## src/rtl/multicycle_ctrl_if.sv

```systemverilog
// rtl/multicycle_ctrl_if.sv - control bundle between the multicycle controller and its datapath
interface multicycle_ctrl_if;
    logic [5:0] op;
    logic [5:0] funct;
    logic       zero;
    logic       pc_wr;
    logic       ir_wr;
    logic       rf_wr;
    logic       dm_wr;
    logic [1:0] npc_op;
    logic [1:0] ext_op;
    logic [2:0] alu_op;
    logic       alu_src;
    logic [1:0] reg_dst;
    logic [1:0] mem_to_reg;
    logic [2:0] state;
    logic       illegal;

    modport master (
        input  op, funct, zero,
        output pc_wr, ir_wr, rf_wr, dm_wr, npc_op, ext_op, alu_op, alu_src,
               reg_dst, mem_to_reg, state, illegal
    );

    modport slave (
        output op, funct, zero,
        input  pc_wr, ir_wr, rf_wr, dm_wr, npc_op, ext_op, alu_op, alu_src,
               reg_dst, mem_to_reg, state, illegal
    );
endinterface

```

## src/rtl/multicycle_ctrl.sv

```systemverilog
// rtl/multicycle_ctrl.sv - multicycle MIPS-subset control FSM; CTRL_JR_EN enables jr
module multicycle_ctrl #(
    parameter int MEM_LAT = 1
) (
    input  logic               clk,
    input  logic               rst_n,
    multicycle_ctrl_if.master  bus
);
    localparam logic [2:0] S_FETCH  = 3'd0;
    localparam logic [2:0] S_DECODE = 3'd1;
    localparam logic [2:0] S_EXEC   = 3'd2;
    localparam logic [2:0] S_MEM    = 3'd3;
    localparam logic [2:0] S_WB     = 3'd4;

    localparam logic [5:0] OP_RTYPE = 6'b000000;
    localparam logic [5:0] OP_ORI   = 6'b001101;
    localparam logic [5:0] OP_LUI   = 6'b001111;
    localparam logic [5:0] OP_LW    = 6'b100011;
    localparam logic [5:0] OP_SW    = 6'b101011;
    localparam logic [5:0] OP_BEQ   = 6'b000100;
    localparam logic [5:0] OP_J     = 6'b000010;
    localparam logic [5:0] OP_JAL   = 6'b000011;

    localparam logic [5:0] FN_ADDU  = 6'b100001;
    localparam logic [5:0] FN_SUBU  = 6'b100011;
`ifdef CTRL_JR_EN
    localparam logic [5:0] FN_JR    = 6'b001000;
`endif

    localparam logic [1:0] NPC_SEQ  = 2'b00;
    localparam logic [1:0] NPC_BR   = 2'b01;
    localparam logic [1:0] NPC_JMP  = 2'b10;
    localparam logic [1:0] NPC_REG  = 2'b11;

    // MEM counts down from MEM_LAT-1 to 0, so the state lasts exactly MEM_LAT cycles
    localparam logic [3:0] CNT_LOAD = 4'(MEM_LAT - 1);

    logic [2:0] state_q, state_d;
    logic [3:0] cnt_q, cnt_d;

    logic is_rtype, is_addu, is_subu, is_jr, is_ori, is_lui;
    logic is_lw, is_sw, is_beq, is_j, is_jal, is_legal;

    logic pc_wr_c, ir_wr_c, rf_wr_c, dm_wr_c, illegal_c;
    logic [1:0] npc_op_c;

    assign is_rtype = (bus.op == OP_RTYPE);
    assign is_addu  = is_rtype && (bus.funct == FN_ADDU);
    assign is_subu  = is_rtype && (bus.funct == FN_SUBU);
`ifdef CTRL_JR_EN
    assign is_jr    = is_rtype && (bus.funct == FN_JR);
`else
    assign is_jr    = 1'b0;
`endif
    assign is_ori   = (bus.op == OP_ORI);
    assign is_lui   = (bus.op == OP_LUI);
    assign is_lw    = (bus.op == OP_LW);
    assign is_sw    = (bus.op == OP_SW);
    assign is_beq   = (bus.op == OP_BEQ);
    assign is_j     = (bus.op == OP_J);
    assign is_jal   = (bus.op == OP_JAL);
    assign is_legal = is_addu | is_subu | is_jr | is_ori | is_lui |
                      is_lw | is_sw | is_beq | is_j | is_jal;

    always_ff @(posedge clk or negedge rst_n) begin
        if (!rst_n) begin
            state_q <= S_FETCH;
            cnt_q   <= 4'd0;
        end else begin
            state_q <= state_d;
            cnt_q   <= cnt_d;
        end
    end

    always_comb begin
        state_d = S_FETCH;
        cnt_d   = cnt_q;
        case (state_q)
            S_FETCH:  state_d = S_DECODE;
            S_DECODE: state_d = is_legal ? S_EXEC : S_FETCH;
            S_EXEC: begin
                if (is_lw || is_sw) begin
                    state_d = S_MEM;
                    cnt_d   = CNT_LOAD;
                end else if (is_addu || is_subu || is_ori || is_lui) begin
                    state_d = S_WB;
                end else begin
                    state_d = S_FETCH;
                end
            end
            S_MEM: begin
                if (cnt_q == 4'd0) begin
                    state_d = is_lw ? S_WB : S_FETCH;
                end else begin
                    state_d = S_MEM;
                    cnt_d   = cnt_q - 4'd1;
                end
            end
            S_WB:     state_d = S_FETCH;
            default:  state_d = S_FETCH;
        endcase
    end

    always_comb begin
        pc_wr_c   = 1'b0;
        ir_wr_c   = 1'b0;
        rf_wr_c   = 1'b0;
        dm_wr_c   = 1'b0;
        illegal_c = 1'b0;
        npc_op_c  = NPC_SEQ;
        case (state_q)
            S_FETCH: begin
                pc_wr_c = 1'b1;
                ir_wr_c = 1'b1;
            end
            S_DECODE: illegal_c = !is_legal;
            S_EXEC: begin
                if (is_beq) begin
                    pc_wr_c  = bus.zero;
                    npc_op_c = NPC_BR;
                end else if (is_j || is_jal) begin
                    pc_wr_c  = 1'b1;
                    npc_op_c = NPC_JMP;
                    rf_wr_c  = is_jal;
                end else if (is_jr) begin
                    pc_wr_c  = 1'b1;
                    npc_op_c = NPC_REG;
                end
            end
            S_MEM:   dm_wr_c = is_sw;
            S_WB:    rf_wr_c = 1'b1;
            default: ;
        endcase
    end

    // Datapath selects follow the opcode in every state; only strobes depend on state
    always_comb begin
        bus.ext_op     = 2'b10;
        bus.alu_op     = 3'b000;
        bus.alu_src    = 1'b0;
        bus.reg_dst    = 2'b00;
        bus.mem_to_reg = 2'b00;
        if (is_ori) begin
            bus.ext_op  = 2'b01;
            bus.alu_op  = 3'b010;
            bus.alu_src = 1'b1;
        end else if (is_lui) begin
            bus.ext_op  = 2'b00;
            bus.alu_op  = 3'b011;
            bus.alu_src = 1'b1;
        end else if (is_lw || is_sw) begin
            bus.alu_src    = 1'b1;
            bus.mem_to_reg = is_lw ? 2'b01 : 2'b00;
        end else if (is_beq) begin
            bus.alu_op = 3'b001;
        end else if (is_jal) begin
            bus.reg_dst    = 2'b10;
            bus.mem_to_reg = 2'b10;
        end else if (is_rtype) begin
            bus.reg_dst = 2'b01;
            bus.alu_op  = is_subu ? 3'b001 : 3'b000;
        end
    end

    // Strobes are masked directly by rst_n so an aborted instruction writes nothing
    assign bus.pc_wr   = rst_n & pc_wr_c;
    assign bus.ir_wr   = rst_n & ir_wr_c;
    assign bus.rf_wr   = rst_n & rf_wr_c;
    assign bus.dm_wr   = rst_n & dm_wr_c;
    assign bus.illegal = rst_n & illegal_c;
    assign bus.npc_op  = npc_op_c;
    assign bus.state   = state_q;
endmodule
```

## src/flat_wrapper.sv

```systemverilog
// flat-port wrapper written by rule: the top's interface ports become plain ports
module multicycle_ctrl_flat 
#(
    parameter int MEM_LAT = 1
)
  (clk, rst_n, bus_op, bus_funct, bus_zero, bus_pc_wr, bus_ir_wr, bus_rf_wr, bus_dm_wr, bus_npc_op, bus_ext_op, bus_alu_op, bus_alu_src, bus_reg_dst, bus_mem_to_reg, bus_state, bus_illegal);
  multicycle_ctrl_if bus_i ();
  input  logic clk;
  input  logic rst_n;
  input wire logic [$bits(bus_i.op)-1:0] bus_op;
  input wire logic [$bits(bus_i.funct)-1:0] bus_funct;
  input wire logic [$bits(bus_i.zero)-1:0] bus_zero;
  output wire logic [$bits(bus_i.pc_wr)-1:0] bus_pc_wr;
  output wire logic [$bits(bus_i.ir_wr)-1:0] bus_ir_wr;
  output wire logic [$bits(bus_i.rf_wr)-1:0] bus_rf_wr;
  output wire logic [$bits(bus_i.dm_wr)-1:0] bus_dm_wr;
  output wire logic [$bits(bus_i.npc_op)-1:0] bus_npc_op;
  output wire logic [$bits(bus_i.ext_op)-1:0] bus_ext_op;
  output wire logic [$bits(bus_i.alu_op)-1:0] bus_alu_op;
  output wire logic [$bits(bus_i.alu_src)-1:0] bus_alu_src;
  output wire logic [$bits(bus_i.reg_dst)-1:0] bus_reg_dst;
  output wire logic [$bits(bus_i.mem_to_reg)-1:0] bus_mem_to_reg;
  output wire logic [$bits(bus_i.state)-1:0] bus_state;
  output wire logic [$bits(bus_i.illegal)-1:0] bus_illegal;
  assign bus_i.op = bus_op;
  assign bus_i.funct = bus_funct;
  assign bus_i.zero = bus_zero;
  assign bus_pc_wr = bus_i.pc_wr;
  assign bus_ir_wr = bus_i.ir_wr;
  assign bus_rf_wr = bus_i.rf_wr;
  assign bus_dm_wr = bus_i.dm_wr;
  assign bus_npc_op = bus_i.npc_op;
  assign bus_ext_op = bus_i.ext_op;
  assign bus_alu_op = bus_i.alu_op;
  assign bus_alu_src = bus_i.alu_src;
  assign bus_reg_dst = bus_i.reg_dst;
  assign bus_mem_to_reg = bus_i.mem_to_reg;
  assign bus_state = bus_i.state;
  assign bus_illegal = bus_i.illegal;
  multicycle_ctrl #(.MEM_LAT(MEM_LAT)) u_core (.clk(clk), .rst_n(rst_n), .bus(bus_i));
endmodule
```

## config.mk

```make
export PLATFORM = asap7
export DESIGN_NAME = multicycle_ctrl_flat
export DESIGN_NICKNAME = d
export VERILOG_FILES = /design/src/rtl/multicycle_ctrl_if.sv /design/src/rtl/multicycle_ctrl.sv /design/src/flat_wrapper.sv
export SDC_FILE = /design/constraint.sdc
export NUM_CORES = 1
export LEC_CHECK = 0
export BUFFER_PORTS_ARGS = -buffer_cell BUFx2_ASAP7_75t_R
export CAP_MARGIN = 20
export CORE_MARGIN = 1.2
export CORE_UTILIZATION = 43
export CORNER = TC
export CTS_CLUSTER_DIAMETER = 50
export DETAILED_ROUTE_END_ITERATION = 6
export GPL_TIMING_DRIVEN = 0
export PLACE_DENSITY = 0.84
export SETUP_SLACK_MARGIN = 30.0
export SLEW_MARGIN = 20
export SYNTH_ARGS = -nofsm -noshare
export SYNTH_HDL_FRONTEND = slang
export SYNTH_SLANG_ARGS = --single-unit
```

## constraint.sdc

```tcl
# times in ps, capacitances in fF
create_clock -name clk -period 230 [get_ports clk]
set_clock_uncertainty 20 [all_clocks]
set_input_delay 46 -clock clk [delete_from_list [all_inputs] [get_ports clk]]
set_output_delay 46 -clock clk [all_outputs]
set_load 1 [all_outputs]
```

==> results_dict.tcl, run 1 <==
set metrics [dict create \
    outcome "complete, but fails checks" \
    violations "setup timing" \
    syn_area_um2 9.77 \
    cts_buffers 3 \
    synth_sequential_area_ratio_pct 27.2 \
    routabilityCongestion 0.481 \
    finish.net_count 168 \
    cts_root_buf "BUFx2" \
    yosysWarningCount 1 \
    setup_viol 22 \
    clock_sinks 7 \
    critPathMaxFanout 2 \
    fp-row-count 17 \
    coreArea_um2 21.6 \
    grt_pass1_vias 1031 \
    criticalPathCategory "register to output port" \
    grt_pass1_wl_um 503 \
    clk_latency_ps 39 \
    cp-end-kind "output port" \
    io_pins 35 \
    synth_cells 84 \
    p_per_area_nw_per_um2 15000 \
    hpwl_um 193 \
    fin_area_um2 19.1 \
    drt_wl_total_um 410 \
    ys_ff_latch 7 \
    drive_gt1_share_pct 65.8 \
    period_share_pct 131 \
    cp_slowest_cell "DFFASRHQNx1" \
    pwr-share-clk_pct 11.1 \
    finalWorstSetupSlack_ps -71.8 \
    slew_headroom_pct 89.2 \
    drc 0 \
    hold_class "input port to async pin" \
    cts_tree "done" \
    worstPathRequired_ps 164 \
    track_usage_pct 7.81 \
    peakVddDrop_mv 10.3 \
    critPathLaunch "u_core.bus.state[2]" \
    layout_min_cycle_time_ps 302 \
    final_cells 186 \
    diodes 0 \
    dpl-instance-area_um2 13.9 \
    finalPower_uw 287 \
    leakage_nw 22.9 \
    antenna_left 0 \
    place_inst 156 \
    via_per_inst 6.22 \
    intPower_uw 183 \
    avgSynthCellArea_um2 0.116 \
    drtPass1Iterations 3 \
    dieArea_um2 51.4 \
    setup-tns-final_ps -672 \
    clk_path_buf_depth 2 \
    finalMaxSlewViolations 0 \
    reg2reg_from "u_core.bus.state[2]" \
    cap_violations 0 \
    cp.arrival_ps 236 \
    portBuffers 32 \
    routedWlPerCell_um 2.20 \
    synth.distinct_cells 27 \
    max_freq_mhz 3310 \
    p_seq_share_pct 21.3 \
    slowest_delay_ps 61 \
    start_util_pct 45.3 \
    worst_pin_slew_ps 34.4 \
    vias 1157 \
    hold_viol 0 \
    clk_pin_slew_worst_paths_ps 17 \
    grt_max_degree 10 \
    swShare_pct 36.3 \
    p_sw_uw 104 \
    grt-ovfl-total 0 \
    die_y_um 7.17 \
    areaGrowthSynthToFinish_pct 95.5 \
    drtIter0Drc 30 \
    start_kind "register" \
    cp_cell_sequence "AND2x2, AND2x4, AND2x4, AO32x1, AND2x2, BUFx3" \
    pwr-share-comb_pct 67.6 \
    h-tree-depth 1 \
    rsz0062_at_grt "yes" \
    chipWidth_um 7.17 \
]
-- worst max-delay path, delay by kind of cell (launching register included) --
kind | cells | cell delay, ps
simple gates | 4 | 88
flops | 1 | 61
compound gates | 1 | 29
buf+inv | 1 | 18
-- final cells by class --
| class | instances | area (µm²) |
|---|---|---|
| plain buffers | 7 | 0.933 |
| clock buffers | 4 | 0.292 |
| fillers | 78 | 2.46 |
| inverters | 10 | 0.554 |
| multi-input cells | 58 | 6.85 |
| flip-flops and latches | 7 | 2.65 |
| well taps | 34 | 0.991 |
| tie cells | 8 | 0.350 |
| repair buffers | 58 | 6.47 |
-- layout by cell type (no fill, tap or decap), drive strengths merged --
cell	n
OAI21	1
AND5	2
TIELO	1
AO32	3
AO33	1
AO21	13
OR2	1
NOR2	7
AND2	10
AND4	3
BUF	69
AOI21	3
OA211	1
INV	10
TIEHI	7
AND3	12
DFFASRHQN	7
OR3	1
-- worst paths after layout --
check                             endpoint  slack, ps  depth (start not counted)
setup / recovery                 bus_rf_wr        -72                          6
hold / removal             u_core.cnt_q[0]          9                          2
setup reg to reg           u_core.cnt_q[1]        -36                          8
hold reg to reg            u_core.cnt_q[3]         38                          1
max in group asynchronous  u_core.cnt_q[3]        162                          2
min in group clk           u_core.cnt_q[3]         38                          1
-- state kept, by name, indices dropped and copies added (netlist names) --
name              count
u_core.cnt_q          4
u_core.bus.state      3
-- cells in the mapped netlist --
master       instances  share of area (%)
AO21x1              12                 11
AND2x2               9                8.1
AND3x1               9                8.1
INVx1                8                3.6
DFFASRHQNx1          7                 27
NOR2x1               7                6.3
AO32x1               3                3.6
AOI21x1              3                3.6
BUFx2                3                2.2
AND3x2               2                2.1
AND4x1               2                2.1
BUFx3                2                1.8
BUFx6f               2                3.0
INVx2                2                1.2
AND2x4               1                1.5
AND3x4               1                2.1
AND4x2               1                1.2
AND5x1               1                1.2
AND5x2               1                3.0
AO21x2               1                1.0
AO33x2               1                1.5
OA211x2              1                1.2
OAI21x1              1                1.2
OR2x2                1               0.90
OR3x1                1               0.90
TIEHIx1              1               0.45
TIELOx1              1               0.45
-- per-stage QoR --
step / util [%] / setup slack [ps] / hold slack, ps
after floorplan: - / -28.6 / 4.84
after global placement: 64.4 / -60.3 / 29.5
after detailed placement: 64.4 / -61.5 / 29.6
after CTS: 82.1 / -65.0 / 10.7
after global routing: 88.6 / -78.7 / 8.07
final: 88.6 / -71.8 / 8.70
-- power by group through the flow --
stage          clock, mW  sequential [mW]  combinational, mW
6_report          0.0318           0.0611              0.194
3_3_place_gp           0           0.0682             0.0967
4_1_cts           0.0303           0.0600              0.160
2_1_floorplan          0           0.0666             0.0749
5_1_grt           0.0337           0.0622              0.201
3_5_place_dp           0           0.0689             0.0979
-- routing by layer --
metal / GRT usage [%] / vias to the layer above / routed length, µm
M2: 15.3 / 601 / 129
M1: - / 417 / -
M7: 0 / - / 0
M3: 16.3 / 113 / 206
M5: 3.06 / 0 / 23
M6: 0 / 0 / 0
M4: 3.31 / 26 / 50
-- cell families (layout without fill, tap and decap cells) --
family	after synthesis	count (layout)	share of synthesized area, %
AO/OA/AOI/OAI	22	22	22.8
other	2	8	0.896
buffers and inverters	17	79	11.8
AND/OR/NAND/NOR	36	36	37.3
flip-flops	7	7	27.2
-- repair_timing --
item	CTS	global route
gates resized for setup	52	16
hold buffers	1	0
hold endpoints to repair	7	0
pin swaps	8	5
setup endpoints to repair	26	25
setup buffers	17	8
Note: power is estimated with default switching activity, not from simulation.
==> inputs of run 2 (changes only) <==
Settings changed: GPL_ROUTABILITY_DRIVEN set to 0, PLACE_DENSITY 0.84 to 0.77.
==> run 2 against run 1 <==
Against the previous run:
- the run still ends with setup timing unresolved
- sequential power grew 3%
- sequential share of layout area is 1.2 points higher
- clock power shrank 4%
- hold slack improved by 1.5 ps
- die area stayed put
- largest cell class is now multi-input combinational cells
- largest power group unchanged
==> results_dict.tcl, run 2 (synthesis gave the netlist of run 1 again) <==
set metrics [dict create \
    outcome "complete, but fails checks" \
    largest_reg_flops 4 \
    worst_pin_slew_ps 44.6 \
    routedWlPerCell_um 1.79 \
    p_per_area_nw_per_um2 13500 \
    finalPower_uw 237 \
    max_freq_mhz 3380 \
    io_pins 35 \
    intPower_uw 149 \
    grt_pass1_vias 1000 \
    drt_wl_total_um 313 \
    clock_sinks 7 \
    clk_pin_slew_worst_paths_ps 15 \
    clk_latency_ps 37 \
    cts_root_buf "BUFx2" \
    grt_max_degree 10 \
    drive_gt1_share_pct 62.4 \
    track_usage_pct 6.99 \
    antenna_left 0 \
    rsz0062_at_grt "yes" \
    pwr-share-comb_pct 60.6 \
    clk_path_buf_depth 2 \
    chipWidth_um 7.17 \
    m3WireLength_um 152 \
    violations "setup timing" \
    final_cell_mix "BUFx3 (21), BUFx2 (21), AO21x1 (12)" \
    whs_ps 10.2 \
    critPathLaunch "u_core.bus.state[0]" \
    final.fill_count 98 \
    cp-end-kind "output port" \
    period_share_pct 129 \
    portBuffers 32 \
    p_seq_share_pct 26.5 \
    place_ws_ps -60.8 \
    cts_tree "done" \
    hold_class "input port to async pin" \
    diodes 0 \
    hold_viol 0 \
    setup-tns-final_ps -477 \
    dieArea_um2 51.4 \
    dr.max_layer_used "M5" \
    regMostFlops "u_core.cnt_q" \
    coreArea_um2 21.6 \
    finish.net_count 157 \
    grt_pass1_wl_um 455 \
    cp.arrival_ps 230 \
    cts_buffers 3 \
    fp-row-count 17 \
    layout_min_cycle_time_ps 296 \
    grt-ovfl-total 0 \
    via_per_inst 6.11 \
    p_sw_uw 87.5 \
    cap_violations 0 \
    hpwl_um 195 \
    start_kind "register" \
    drtIter0Drc 24 \
    finalWorstSetupSlack_ps -66.0 \
    vias 1070 \
    pwr-share-clk_pct 12.8 \
    slew_headroom_pct 86.1 \
    leakage_nw 19.9 \
    die_y_um 7.17 \
    worstPathRequired_ps 164 \
    drc 0 \
    setup_viol 19 \
    reg2reg_from "u_core.cnt_q[0]" \
    peakVddDrop_mv 9.55 \
    final_core_util_pct 81.4 \
    criticalPathCategory "register to output port" \
    h-tree-depth 1 \
    finalMaxSlewViolations 0 \
    swShare_pct 36.9 \
    wl_m4_um 33 \
    critPathMaxFanout 2 \
    areaGrowthSynthToFinish_pct 79.7 \
    drtPass1Iterations 2 \
    start_util_pct 45.3 \
    wirelength_m2_um 98 \
]
-- run 2: final timing paths --
check | end | slack (ps) | depth (start not counted)
max | bus_rf_wr | -66 | 6
min | u_core.bus.state[1] | 10 | 2
max reg2reg | u_core.cnt_q[2] | -24 | 7
min reg2reg | u_core.cnt_q[3] | 35 | 1
max in group asynchronous | u_core.cnt_q[1] | 162 | 2
min in group clk | u_core.cnt_q[3] | 35 | 1
-- run 2: worst max-delay path, stage by stage, from the launching register on --
cell	delay, ps
DFFASRHQNx1	61
AND2x2	28
AND2x4	19
AND2x4	18
AO32x1	28
AND2x2	20
BUFx3	17
-- run 2: layer usage --
layer | GRT usage, % | vias to the layer above
M5 | 4.07 | 0
M1 | - | 395
M3 | 14.7 | 90
M7 | 0 | -
M2 | 13.3 | 557
M4 | 1.98 | 28
M6 | 0 | 0
-- run 2: repair_timing --
item                       4_1_cts  5_1_grt
hold buffers                     1        0
setup buffers                   11        3
cloned                           0        0
hold endpoints to repair         7        0
pin swaps                       13        6
setup endpoints to repair       26       25
gates resized for setup         45        8
-- run 2: power by group through the flow --
stage	logic, mW	clock network (mW)	registers [mW]
after global placement	0.0968	0	0.0684
after CTS	0.132	0.0304	0.0636
after global routing	0.151	0.0321	0.0639
final	0.144	0.0304	0.0628
after floorplan	0.0749	0	0.0666
after detailed placement	0.0981	0	0.0694
-- run 2: per-stage QoR --
stage / instance area [µm²] / cells
detailed placement: 13.9 / 156
global placement: 13.9 / 156
finish: 17.6 / 175
floorplan: 10.6 / 90
global route: 17.6 / 175
CTS: 16.9 / 172
-- run 2: cell type report --
type / count / area [µm²] / share of cell area [%]
multi-input cells: 58 / 6.74 / 38.4
tie cells: 8 / 0.350 / 1.99
flip-flops and latches: 7 / 2.65 / 15.1
clock buffers: 4 / 0.292 / 1.66
well taps: 34 / 0.991 / 5.65
plain buffers: 7 / 0.933 / 5.32
repair buffers: 47 / 5.06 / 28.8
inverters: 10 / 0.539 / 3.07
==> inputs of run 3 (changes only) <==
Settings changed: HOLD_SLACK_MARGIN set to 10.0, SETUP_SLACK_MARGIN 30.0 to 5.0.
==> run 3 against run 2 <==
Against the previous run:
- the flow still finishes with violations (setup timing)
- flip-flop and latch count is the same
- register-to-register slack lost 19 ps
- utilization grew 3.6 points
- clock power grew 3%
- maximum frequency shrank 2.4%
- critical path type unchanged
- highest routed layer unchanged
==> results_dict.tcl, run 3 (synthesis gave the netlist of run 1 again) <==
set metrics [dict create \
    outcome "complete, but fails checks" \
    violations "setup timing" \
    worstRegToRegCells 8 \
    drtPass1Iterations 2 \
    mostFrequentLayoutCell "BUFx3" \
    cap_violations 0 \
    critPathBufInv 1 \
    grt-ovfl-total 0 \
    criticalPathCategory "register to output port" \
    grt_max_degree 8 \
    dpl-instance-area_um2 13.7 \
    reg2reg_from "u_core.bus.state[2]" \
    slowest_delay_ps 64 \
    start_kind "register" \
    cts_buffers 3 \
    antenna_left 0 \
    fp-row-count 17 \
    final_cell_mix "BUFx3 (26), BUFx2 (21), BUFx6f (13)" \
    rsz0062_at_grt "yes" \
    pwr-share-comb_pct 64.0 \
    reg2reg_slack_ps -43 \
    slew_headroom_pct 85.7 \
    p_seq_share_pct 24.2 \
    cp_slowest_cell "DFFASRHQNx1" \
    start_util_pct 45.3 \
    finish.net_count 164 \
    via_per_inst 6.21 \
    drt_wl_total_um 357 \
    cp_cell_sequence "AND2x2, AND2x4, AND2x4, AO32x1, AND2x2, BUFx3" \
    wirelength_m2_um 111 \
    p_per_area_nw_per_um2 14500 \
    clk_pin_slew_worst_paths_ps 16 \
    worstPathRequired_ps 164 \
    h-tree-depth 1 \
    hpwl_um 196 \
    critPathMaxFanout 2 \
    place_ws_ps -57.0 \
    final_core_util_pct 85.0 \
    r2r_end "u_core.cnt_q[2]" \
    final_cells 182 \
    place_inst 156 \
    clk_latency_ps 38 \
    drive_gt1_share_pct 64.9 \
    pwr-share-clk_pct 11.8 \
    peakVddDrop_mv 9.45 \
    dr.max_layer_used "M5" \
    io_pins 35 \
    hold_class "input port to async pin" \
    setup-tns-final_ps -663 \
    portBuffers 32 \
    drtIter0Drc 39 \
    die_y_um 7.17 \
    worst_pin_slew_ps 45.7 \
    clock_sinks 7 \
    coreArea_um2 21.6 \
    diodes 0 \
    cts_tree "done" \
    largest_reg_flops 4 \
    finalWorstSetupSlack_ps -73.2 \
    drc 0 \
    finalMaxSlewViolations 0 \
    fin_area_um2 18.3 \
    layout_min_cycle_time_ps 303 \
    cp-end-kind "output port" \
    cp.arrival_ps 237 \
    leakage_nw 20.9 \
    track_usage_pct 7.61 \
    cpLargestDelayFamily "simple AND/OR/NAND/NOR gates" \
    swShare_pct 37.4 \
    dieArea_um2 51.4 \
    areaGrowthSynthToFinish_pct 87.6 \
    clk_path_buf_depth 2 \
    intPower_uw 166 \
    cts_root_buf "BUFx2" \
    period_share_pct 132 \
    grt_pass1_wl_um 482 \
    routedWlPerCell_um 1.96 \
    regMostFlops "u_core.cnt_q" \
    max_freq_mhz 3300 \
    hold_viol 0 \
    vias 1130 \
    chipWidth_um 7.17 \
    p_sw_uw 99.3 \
    setup_viol 21 \
    m3WireLength_um 177 \
    grt_pass1_vias 1040 \
    wl_m4_um 45 \
]
run 3: what timing repair did:
| action | CTS | global route |
|---|---|---|
| resized for setup | 53 | 13 |
| hold endpoints to repair | 7 | 4 |
| hold buffers | 1 | 1 |
| pin swaps | 18 | 10 |
| setup buffers | 16 | 7 |
| endpoints found under the setup margin | 24 | 23 |
run 3: final cells by class:
class	instances	area, µm²
plain buffers	5	0.642
clock buffers	4	0.292
flip-flops and latches	7	2.65
well taps	34	0.991
tie cells	8	0.350
multi-input cells	58	6.79
fillers	87	3.24
repair buffers	56	6.08
inverters	10	0.525
run 3: worst max path at each step:
stage                             end                 from  slack, ps  depth (start not counted)
after floorplan             bus_rf_wr  u_core.bus.state[2]        -29                          5
after global placement    bus_illegal            bus_op[5]        -57                          8
after detailed placement  bus_illegal            bus_op[3]        -57                          8
after CTS                   bus_rf_wr  u_core.bus.state[0]        -67                          6
after global routing        bus_rf_wr  u_core.bus.state[2]        -79                          6
final                       bus_rf_wr  u_core.bus.state[2]        -73                          6
run 3: worst reg2reg max path: stages (launching register included):
cell and delay, ps:
DFFASRHQNx1 64, AND2x2 30, AND2x4 20, BUFx3 18, BUFx6f 16, AO32x1 30
BUFx6f 23, AOI21x1 14, AO21x1 20
run 3: power groups by stage:
| stage | Clock (mW) | Combinational, mW | Sequential, mW |
|---|---|---|---|
| floorplan | 0 | 0.0745 | 0.0666 |
| global placement | 0 | 0.0964 | 0.0681 |
| detailed placement | 0 | 0.0983 | 0.0686 |
| CTS | 0.0306 | 0.151 | 0.0630 |
| global route | 0.0334 | 0.176 | 0.0654 |
| finish | 0.0314 | 0.170 | 0.0641 |
run 3: through the flow:
step	total power, mW	hold WS, ps
finish	0.265	24.8
CTS	0.244	10.3
global route	0.275	23.9
detailed placement	0.167	29.4
floorplan	0.141	4.84
global placement	0.165	29.4
run 3: per-layer routing:
metal,global-route usage [%],vias up
M3,15.0,114
M6,0,0
M4,3.14,21
M5,4.16,0
M2,15.0,586
M1,-,409
M7,0,-
